[config.mk]
export PLATFORM = asap7
export DESIGN_NAME = vending_ledger
export DESIGN_NICKNAME = d
export VERILOG_FILES = /design/src/rtl/vending_ledger.sv
export SDC_FILE = /design/constraint.sdc
export NUM_CORES = 1
export LEC_CHECK = 0
export BUFFER_PORTS_ARGS = -buffer_cell BUFx4_ASAP7_75t_R
export CAP_MARGIN = 20
export CORE_UTILIZATION = 63
export CORNER = BC
export DETAILED_ROUTE_END_ITERATION = 16
export GPL_TIMING_DRIVEN = 0
export PLACE_DENSITY = 0.95
export SETUP_SLACK_MARGIN = 20.0
export SLEW_MARGIN = 40
export SYNTH_ARGS = -nofsm -noshare
export SYNTH_HDL_FRONTEND = slang
export SYNTH_SLANG_ARGS = --single-unit
[constraint.sdc]
# times in ps, capacitances in fF
create_clock -name clk -period 1000 [get_ports clk]
set_clock_uncertainty 20 [all_clocks]
set_input_delay 200 -clock clk [delete_from_list [all_inputs] [get_ports clk]]
set_output_delay 200 -clock clk [all_outputs]
set_load 0.5 [all_outputs]
[src/rtl/vending_ledger.sv]
// Balance and change ledger beside the vending FSM: coin intake, purchase, timed change payout.
// Defining LEDGER_SALES_CNT_EN adds a 16-bit wrapping sales counter output.
module vending_ledger #(
    parameter int BAL_W    = 8,
    parameter int MAX_BAL  = 255,
    parameter int PRICE0   = 3,
    parameter int PRICE1   = 5,
    parameter int PRICE2   = 12,
    parameter int PRICE3   = 20,
    parameter int DISP_GAP = 2
) (
    input  logic             clk,
    input  logic             rst_n,
    input  logic             sel_load,
    input  logic [1:0]       item_sel,
    input  logic             coin_fn_flag,
    input  logic [1:0]       coin_val,
    input  logic             pay_st_flag,
    input  logic             charge_st_flag,
    output logic             nonenough_flag,
    output logic [BAL_W-1:0] balance,
    output logic [BAL_W-1:0] price,
    output logic             vend_pulse,
    output logic             coin_out_valid,
    output logic [1:0]       coin_out_val,
    output logic             chg_busy,
    output logic             chg_done
`ifdef LEDGER_SALES_CNT_EN
    ,
    output logic [15:0]      sales_cnt
`endif
);
    localparam int W1    = BAL_W + 1;
    localparam int GAP_W = (DISP_GAP > 1) ? $clog2(DISP_GAP) : 1;
    localparam logic [GAP_W-1:0] GAP_LAST = GAP_W'((DISP_GAP > 0) ? DISP_GAP - 1 : 0);
    localparam logic [W1-1:0]    SAT      = W1'(MAX_BAL);

    typedef enum logic [1:0] {S_IDLE, S_EMIT, S_GAP, S_DONE} state_t;

    state_t           state, state_next;
    logic             price_valid;
    logic [GAP_W-1:0] gap_cnt;
    logic [BAL_W-1:0] bal_next;
    logic             vend_next;
    logic [W1-1:0]    bal_ext, sum, emit_units;

    function automatic logic [W1-1:0] coin_units(input logic [1:0] code);
        case (code)
            2'b00:   return W1'(1);
            2'b01:   return W1'(5);
            2'b10:   return W1'(10);
            default: return W1'(20);
        endcase
    endfunction

    function automatic logic [BAL_W-1:0] price_of(input logic [1:0] sel);
        case (sel)
            2'b00:   return BAL_W'(PRICE0);
            2'b01:   return BAL_W'(PRICE1);
            2'b10:   return BAL_W'(PRICE2);
            default: return BAL_W'(PRICE3);
        endcase
    endfunction

    assign bal_ext        = {1'b0, balance};
    assign nonenough_flag = !price_valid || (balance < price);
    assign chg_busy       = (state != S_IDLE);

    // NOTE: every signal driven here gets a default first, so no path can infer a latch.
    always_comb begin
        state_next     = state;
        bal_next       = balance;
        vend_next      = 1'b0;
        coin_out_valid = 1'b0;
        coin_out_val   = 2'b00;
        chg_done       = 1'b0;
        sum            = bal_ext;
        emit_units     = '0;
        case (state)
            S_IDLE: begin
                // Sufficiency uses the registered balance even when a coin lands in the same cycle.
                if (coin_fn_flag) sum = sum + coin_units(coin_val);
                if (pay_st_flag && !nonenough_flag) begin
                    sum       = sum - {1'b0, price};
                    vend_next = 1'b1;
                end
                bal_next = (sum > SAT) ? SAT[BAL_W-1:0] : sum[BAL_W-1:0];
                if (charge_st_flag) state_next = S_EMIT;
            end
            S_EMIT: begin
                if (bal_ext == '0) begin
                    state_next = S_DONE;
                end else begin
                    if (bal_ext >= coin_units(2'b11))      coin_out_val = 2'b11;
                    else if (bal_ext >= coin_units(2'b10)) coin_out_val = 2'b10;
                    else if (bal_ext >= coin_units(2'b01)) coin_out_val = 2'b01;
                    else                                   coin_out_val = 2'b00;
                    emit_units     = coin_units(coin_out_val);
                    coin_out_valid = 1'b1;
                    bal_next       = BAL_W'(bal_ext - emit_units);
                    if (bal_ext == emit_units) state_next = S_DONE;
                    else if (DISP_GAP == 0)    state_next = S_EMIT;
                    else                       state_next = S_GAP;
                end
            end
            S_GAP: begin
                if (gap_cnt == GAP_LAST) state_next = S_EMIT;
            end
            S_DONE: begin
                chg_done   = 1'b1;
                state_next = S_IDLE;
            end
            default: state_next = S_IDLE;
        endcase
    end

    // NOTE: sequential state uses non-blocking assignments so every flop samples pre-edge values.
    always_ff @(posedge clk or negedge rst_n) begin
        if (!rst_n) begin
            state      <= S_IDLE;
            balance    <= '0;
            vend_pulse <= 1'b0;
            gap_cnt    <= '0;
        end else begin
            state      <= state_next;
            balance    <= bal_next;
            vend_pulse <= vend_next;
            gap_cnt    <= (state == S_GAP) ? gap_cnt + 1'b1 : '0;
        end
    end

    always_ff @(posedge clk or negedge rst_n) begin
        if (!rst_n) begin
            price       <= '0;
            price_valid <= 1'b0;
        end else if (sel_load) begin
            price       <= price_of(item_sel);
            price_valid <= 1'b1;
        end
    end

`ifdef LEDGER_SALES_CNT_EN
    always_ff @(posedge clk or negedge rst_n) begin
        if (!rst_n)         sales_cnt <= '0;
        else if (vend_next) sales_cnt <= sales_cnt + 16'd1;
    end
`endif

endmodule
Word-level counts from Yosys, hierarchy flattened
Cells that the tools add are included.
- register bits: 21
- output and inout bits: 23
- $add $sub $neg: 4
- magnitude comparators: 5
- equality and inequality tests: 13
- muxes and demuxes: 32
- reductions and logical operators: 13
- operators with widths (cell ; number):
    two-way mux 9 bit ; 8
    one-hot mux 5 bit (3 select lines) ; 3
    two-way mux 2 bit ; 8
    two-way mux 8 bit ; 2
    one-hot mux 8 bit (2 select lines) ; 1
    equality test 2 bit (second input constant) ; 5
    adder 8 x 9 -> 9 bit ; 1
    equality test 8 x 9 -> 1 bit ; 1
    greater-than comparator 9 x 8 -> 1 bit (second input constant) ; 1
    zero test 9 bit ; 1
    two-way mux 1 bit ; 9
    subtractor 9 x 8 -> 9 bit ; 1
    equality test 2 x 1 -> 1 bit (second input constant) ; 4
    greater-or-equal comparator 8 x 3 -> 1 bit (second input constant) ; 1
    greater-or-equal comparator 8 x 4 -> 1 bit (second input constant) ; 1
    greater-or-equal comparator 8 x 5 -> 1 bit (second input constant) ; 1
    zero test 2 bit ; 4
    less-than comparator 8 bit ; 1
    one-hot mux 2 bit (4 select lines) ; 1
    subtractor 8 bit ; 1
    != test 2 bit (second input constant) ; 3
    AND reduction 2 bit ; 2
    nonzero test 2 bit ; 2
    zero test 1 bit ; 2
    other kinds (3) ; 3

Depth between registers and ports, before layout
Gate-level depths: netlist of the first run.
- word-level depth: 14
- mapped depth: 19
- mapped depth without buffers: 17

Least setup slack after synthesis of the first run
OpenSTA, ideal clock, no wires.
- kind: reg-to-output
- from: reg balance[2]
- to: out coin_out_valid
- arrival time: 330.5 ps
- setup slack: 449.5 ps
- stages on the path, launching flop included: 15
- path buffers: 1
- cells stage by stage: DFFASRHQNx1 > INVx1 > BUFx2 > OA21x2 > OR5x1 > OR2x2 > FAx1 > NOR2x1 > MAJx2 > AOI21x1 > FAx1 > INVx1 > AND3x1 > NAND2x1 > AND2x2
- word-level cells in the longest chain between the ends: 3
- ends and longest elaborated chain (what ; RTL line ; RTL):
    start: declaration ; 21 ; output logic [BAL_W-1:0] balance,
    start signal: assignment ; 126 ; balance <= bal_next;
    zero test 9 bit ; 91 ; if (bal_ext == '0) begin
    two-way mux 1 bit ; 91 ;
    two-way mux 1 bit ; 79 ; case (state)
    end: declaration ; 24 ; output logic coin_out_valid,
No other way between the ends.

Final worst setup path of the first run
Ends and elaborated chain as after synthesis.

==> results of run 1 <==
==> through the flow <==
step | worst slack, ps | instances
CTS | 366 | 356
floorplan | 450 | 276
global route | 354 | 356
detailed placement | 407 | 352
global placement | 412 | 352
finish | 361 | 356
==> state kept, by name (all words and copies together), names as in the netlist <==
name         cells
state            2
price_valid      1
vend_pulse       1
gap_cnt          1
balance          8
price            5
==> Yosys cell counts (all sizes together) <==
library cell / number / area (sq um)
AND2: 12 / 1.05
AND3: 13 / 1.14
AND4: 4 / 0.437
AND5: 1 / 0.117
AO21: 22 / 1.92
AO211: 1 / 0.233
AO22: 3 / 0.394
AO221: 4 / 0.598
AO31: 2 / 0.467
AO32: 3 / 0.350
AOI21: 4 / 0.467
AOI211: 3 / 0.525
AOI22: 3 / 0.437
AOI221: 1 / 0.204
BUF: 18 / 1.57
DFFASRHQN: 18 / 6.82
FA: 5 / 1.02
INV: 28 / 1.27
MAJ: 1 / 0.131
NAND2: 23 / 2.01
NOR2: 10 / 0.875
NOR3: 1 / 0.160
OA21: 15 / 1.53
OA211: 8 / 0.933
OA221: 1 / 0.233
OA31: 2 / 0.437
OAI21: 10 / 1.17
OAI22: 1 / 0.146
OR2: 7 / 0.671
OR3: 14 / 1.28
OR4: 7 / 0.744
OR5: 1 / 0.117
TIEHI: 1 / 0.0437
TIELO: 1 / 0.0437
XNOR2: 8 / 1.28
XOR2: 1 / 0.160
==> kinds of logic (layout without fill, tap and decap cells) <==
kind of cell	after synthesis	in the layout	share of synthesized area
adders and majority gates	6	6	0.0372
and+or+nand+nor	93	93	0.278
AOI/OAI and AO/OA	83	83	0.324
DFF	18	18	0.220
other	2	21	0.00282
xor gates and xnor gates	9	9	0.0466
buffers and inverters	46	76	0.0917
==> metal layers <==
| layer | vias up | GRT usage | wire length, microns |
|---|---|---|---|
| M7 | - | 0 | 0 |
| M6 | 0 | 0 | 0 |
| M5 | 0 | 0.0191 | 18 |
| M4 | 25 | 0.0313 | 86 |
| M3 | 212 | 0.245 | 367 |
| M2 | 1442 | 0.213 | 198 |
| M1 | 970 | - | - |
==> power groups by stage <==
| stage | combinational [W] | sequential (W) | clock, W |
|---|---|---|---|
| 4_1_cts | 0.000239 | 0.0000474 | 0.0000176 |
| 5_1_grt | 0.000249 | 0.0000479 | 0.0000184 |
| 3_5_place_dp | 0.000239 | 0.0000483 | 0 |
| 2_1_floorplan | 0.000199 | 0.0000468 | 0 |
| 6_report | 0.000241 | 0.0000476 | 0.0000173 |
| 3_3_place_gp | 0.000236 | 0.0000480 | 0 |
==> worst paths after layout <==
kind / cells past startpoint / endpoint / start
hold / removal: 1 / price_valid$_DFFE_PN0P_ / price_valid$_DFFE_PN0P_
setup / recovery: 15 / coin_out_valid / balance[2]$_DFFE_PN0P_
setup reg to reg: 18 / balance[0]$_DFFE_PN0P_ / balance[2]$_DFFE_PN0P_
max in group asynchronous: 1 / price[1]$_DFFE_PN0P_ / rst_n
min in group asynchronous: 1 / state[0]$_DFFE_PN0P_ / rst_n
hold reg to reg: 1 / price_valid$_DFFE_PN0P_ / price_valid$_DFFE_PN0P_
==> critical path, cell delays in order (launching register included) <==
cell and delay [ps]:
DFFASRHQNx1 52, INVx1 23, BUFx2 32, OA21x2 21
OR5x1 45, OR2x2 25, FAx1 22, NOR2x1 16
MAJx2 22, AOI21x1 11, FAx1 21, INVx1 17
AND3x1 25, NAND2x1 12, AND2x2 16, BUFx4 17
==> final cells by class <==
cell class / instances / share of cell area
plain buffers: 18 / 0.0433
multi-input cells: 191 / 0.585
well taps: 50 / 0.0401
tie cells: 21 / 0.0253
inverters: 28 / 0.0349
flip-flops and latches: 18 / 0.188
clock buffers: 4 / 0.0108
repair buffers: 26 / 0.0730
==> results.ini, run 1 <==
[status]
outcome=complete, no violations

[critical_path]
cp.required_ps=780
cp.arrival_ps=419
start_kind=register
rrSetupSlack_ps=527
crit_type=reg -> out
cp_max_fo=11
endpoint_kind=output port

[floorplan]
fp.dieH_microns=9.01
core_area_sq_um=47.0
initial_utilization=0.659
chipWidth_microns=9.01
die-area_sq_um=81.3
rows=25
pin_count=33

[routing]
dr.pass1.iters=4
vias=2649
drtIter0Drc=75
routed_wl_microns=671
drc=0
wl_per_cell_microns=1.88
avgViaCountPerCell=7.44
drtAntennaViolNets=0

[layout]
area_growth_pct=17.2
multi_input_area_sq_um=21.2
drive_gt1_frac=0.379
final_common_cell=BUFx4
finalNetCount=322
final_cell_area_sq_um=36.3
postLayoutCoreUtil=0.773
regArea_sq_um=6.82
mostFrequentLayoutCells=BUFx4, INVx1, NAND2x1
diodes=0
fillers=263

[worst_hold_path]
min_path_type=reg -> reg

[clocking]
clkTransAtPathRegs_ps=24
cts_hold_buf=0
insertion_delay_ps=34
cts_buffers=3
clk_path_buf_depth=2
cts_tree=done
cts.sinks=18
cts_resized=0
cts_setup_buffers=0
htree_levels=1
clockRootBuffer=BUFx2

[sta]
min_period_over_period=0.639
timing.setup.tns_ps=0
min_period_ps=639
fmax_ghz=1.57
holdWs_ps=21.2
setup_viol=0
slew_headroom=0.688
worst_slew_pin_slew_ps=99.9
hold_viol=0
slew_viol_final=0
rsz0062_at_grt=false

[synthesis]
ys_ff_latch=18
synth_area_sq_um=31.0
avgSynthCellArea_sq_um=0.121
synth_cells=257
post_synth_num_cell_types=46
ys_seq_area_frac=0.220
synth_warnings=1

[power_and_ir_drop]
pwr-share-clk=0.056
p_switching_w=0.000140
power.internal_w=0.000166
leakage_nw=21.2
switching_share=0.457
ir_drop_uv=1510
seq_power_share=0.155
comb_power_share=0.788
power_density_nw_per_um2=8420
power.total_w=0.000306

[placement]
placed_area_sq_um=35.9
dp_hpwl_microns=535
port_buffers=26
place_congestion=0.547

[global_route]
grt_pass1_vias=2428
grt_max_degree=19
grt_usage=0.106
overflow=0
grt_pass1_wl_microns=1090

[job]
drv_cap=0

Note: power is estimated with default switching activity, not from simulation.
==> inputs of run 2 (changes only) <==
CORE_UTILIZATION = 53   (was 63)
PLACE_DENSITY = 0.89   (was 0.95)
clock period = 530 ps   (was 1000 ps; I/O delays follow)
==> run 2 against run 1 <==
Compared with the run above:
- register-to-register slack worse by 430 ps
- worst setup slack worse by 330 ps
- combinational power increased by 95%
- non-clock buffer count is 9 higher
- final cell count up 4.2%
- largest power group unchanged
==> results.ini, run 2 (synthesized netlist as in run 1, its figures left out) <==
[sta]
slew_headroom=0.700
min_period_ps=498
timing.setup.tns_ps=0
rsz0062_at_grt=false
setup_viol=0
fmax_ghz=2.01
hold_viol=0
min_period_over_period=0.940
worst_slew_pin_slew_ps=95.9
timing.final.ws_setup_ps=31.9
slew_viol_final=0

[critical_path]
max_stage_delay_ps=57
worstPathCellList=INVx2 -> OA21x2 -> OR5x1 -> OR2x2 -> FAx1 -> NOR2x1 -> MAJx2 -> AOI21x1 -> FAx1 -> INVx1 -> AND3x1 -> NAND2x1 -> AND2x2 -> BUFx4
cp.arrival_ps=372
cp_max_fo=8
start_kind=register
cp.required_ps=404
cpMostUsedCell=FAx1
crit_type=reg -> out
slowest_stage=DFFASRHQNx1
endpoint_kind=output port

[global_route]
top_usage_layer=M3
grt_usage=0.0911
grt_pass1_vias=2453
grt_max_degree=19
grt_pass1_wl_microns=1070
overflow=0
use_m4=0.0281
grtUsagem2=0.192
use_m3=0.200

[worst_hold_path]
min_path_type=reg -> reg

[layout]
final_common_cell=BUFx4
regMostFlops=balance
mostFrequentLayoutCells=BUFx4, INVx1, NAND2x1
largest_reg_flops=8
diodes=0
finalNetCount=331
final_cell_area_sq_um=37.4
area_growth_pct=20.7
top_regs=balance: 8 flops, price: 5 flops, state: 2 flops
drive_gt1_frac=0.403
fin_cells=371
fillers=324

[power_and_ir_drop]
ir_drop_uv=3480
comb_power_share=0.793
switching_share=0.450
power.total_w=0.000592
seq_power_share=0.151
power_density_nw_per_um2=15800
leakage_nw=22.3
pwr-share-clk=0.056
p_switching_w=0.000266
power.internal_w=0.000325

[routing]
drtIter0Drc=95
vias=2628
avgViaCountPerCell=7.08
wl_per_cell_microns=1.78
routed_wl_microns=662
drtAntennaViolNets=0
dr.pass1.iters=4
drc=0

[floorplan]
pin_count=33
chipWidth_microns=9.65
initial_utilization=0.538
fp.dieH_microns=9.65
die-area_sq_um=93.1
rows=28
core_area_sq_um=57.6

[placement]
post-place-ws_ps=32.8
placed_area_sq_um=36.1
place_congestion=0.556
dpl.cell_count=358
dp_hpwl_microns=521
port_buffers=26

[job]
drv_cap=0

[clocking]
cts_hold_buf=0
clk_path_buf_depth=2
htree_levels=1
insertion_delay_ps=34
cts_tree=done
clockRootBuffer=BUFx2
clkTransAtPathRegs_ps=22
cts.sinks=18
cts_buffers=3

[status]
outcome=complete, no violations

-- run 2: cell types whose count changed in the layout (fill, tap and decap cells not counted) --
cell	change
BUFx6f	+1
INVx1	-2
BUFx3	+9
INVx3	+1
INVx2	+1
BUFx2	-1
-- run 2: worst paths after layout --
check / from / end / slack [ps] / cells after the start
min reg2reg: price_valid$_DFFE_PN0P_ / price_valid$_DFFE_PN0P_ / 21 / 1
max reg2reg: balance[3]$_DFFE_PN0P_ / balance[0]$_DFFE_PN0P_ / 101 / 17
min: price_valid$_DFFE_PN0P_ / price_valid$_DFFE_PN0P_ / 21 / 1
min in group asynchronous: rst_n / balance[5]$_DFFE_PN0P_ / 52 / 1
max: balance[3]$_DFFE_PN0P_ / coin_out_valid / 32 / 14
max in group asynchronous: rst_n / price[2]$_DFFE_PN0P_ / 423 / 1
-- run 2: layout make-up --
type	count	area, sq um	share of cell area
multi-input combinational	191	21.2	0.568
timing repair buffer	35	3.44	0.0920
sequential	18	6.82	0.182
tie	21	0.919	0.0246
inverter	28	1.31	0.0351
clock buffer	4	0.394	0.0105
tap	56	1.63	0.0436
buffer	18	1.65	0.0440
-- run 2: worst max-delay path, delay by kind of cell (launching register included) --
family	cells	cell delay [ps]
simple gates	6	126
fa+ha+maj	3	67
flops	1	57
buf+inv	3	56
compound gates	2	31
-- run 2: repair_timing --
action	CTS	global route
resized for setup	2	4
endpoints found under the setup margin	1	1
pin swaps	1	4
setup buffers	1	8
-- run 2: metal layers --
metal,share of wire,routed length (microns)
M4,0.12,81
M5,0.029,19
M7,0,0
M2,0.32,214
M3,0.52,346
M6,0,0
-- run 2: power by group through the flow --
| stage | registers [W] | logic (W) | clock network [W] |
|---|---|---|---|
| 3_3_place_gp | 0.0000911 | 0.000445 | 0 |
| 5_1_grt | 0.0000901 | 0.000487 | 0.0000343 |
| 2_1_floorplan | 0.0000883 | 0.000376 | 0 |
| 6_report | 0.0000895 | 0.000469 | 0.0000330 |
| 4_1_cts | 0.0000892 | 0.000454 | 0.0000329 |
| 3_5_place_dp | 0.0000910 | 0.000449 | 0 |
-- run 2: stage by stage --
step	utilization	hold WS (ps)
floorplan	-	18.5
global placement	0.627	19.9
detailed placement	0.627	20.4
CTS	0.636	20.8
global route	0.650	22.1
finish	0.650	20.8
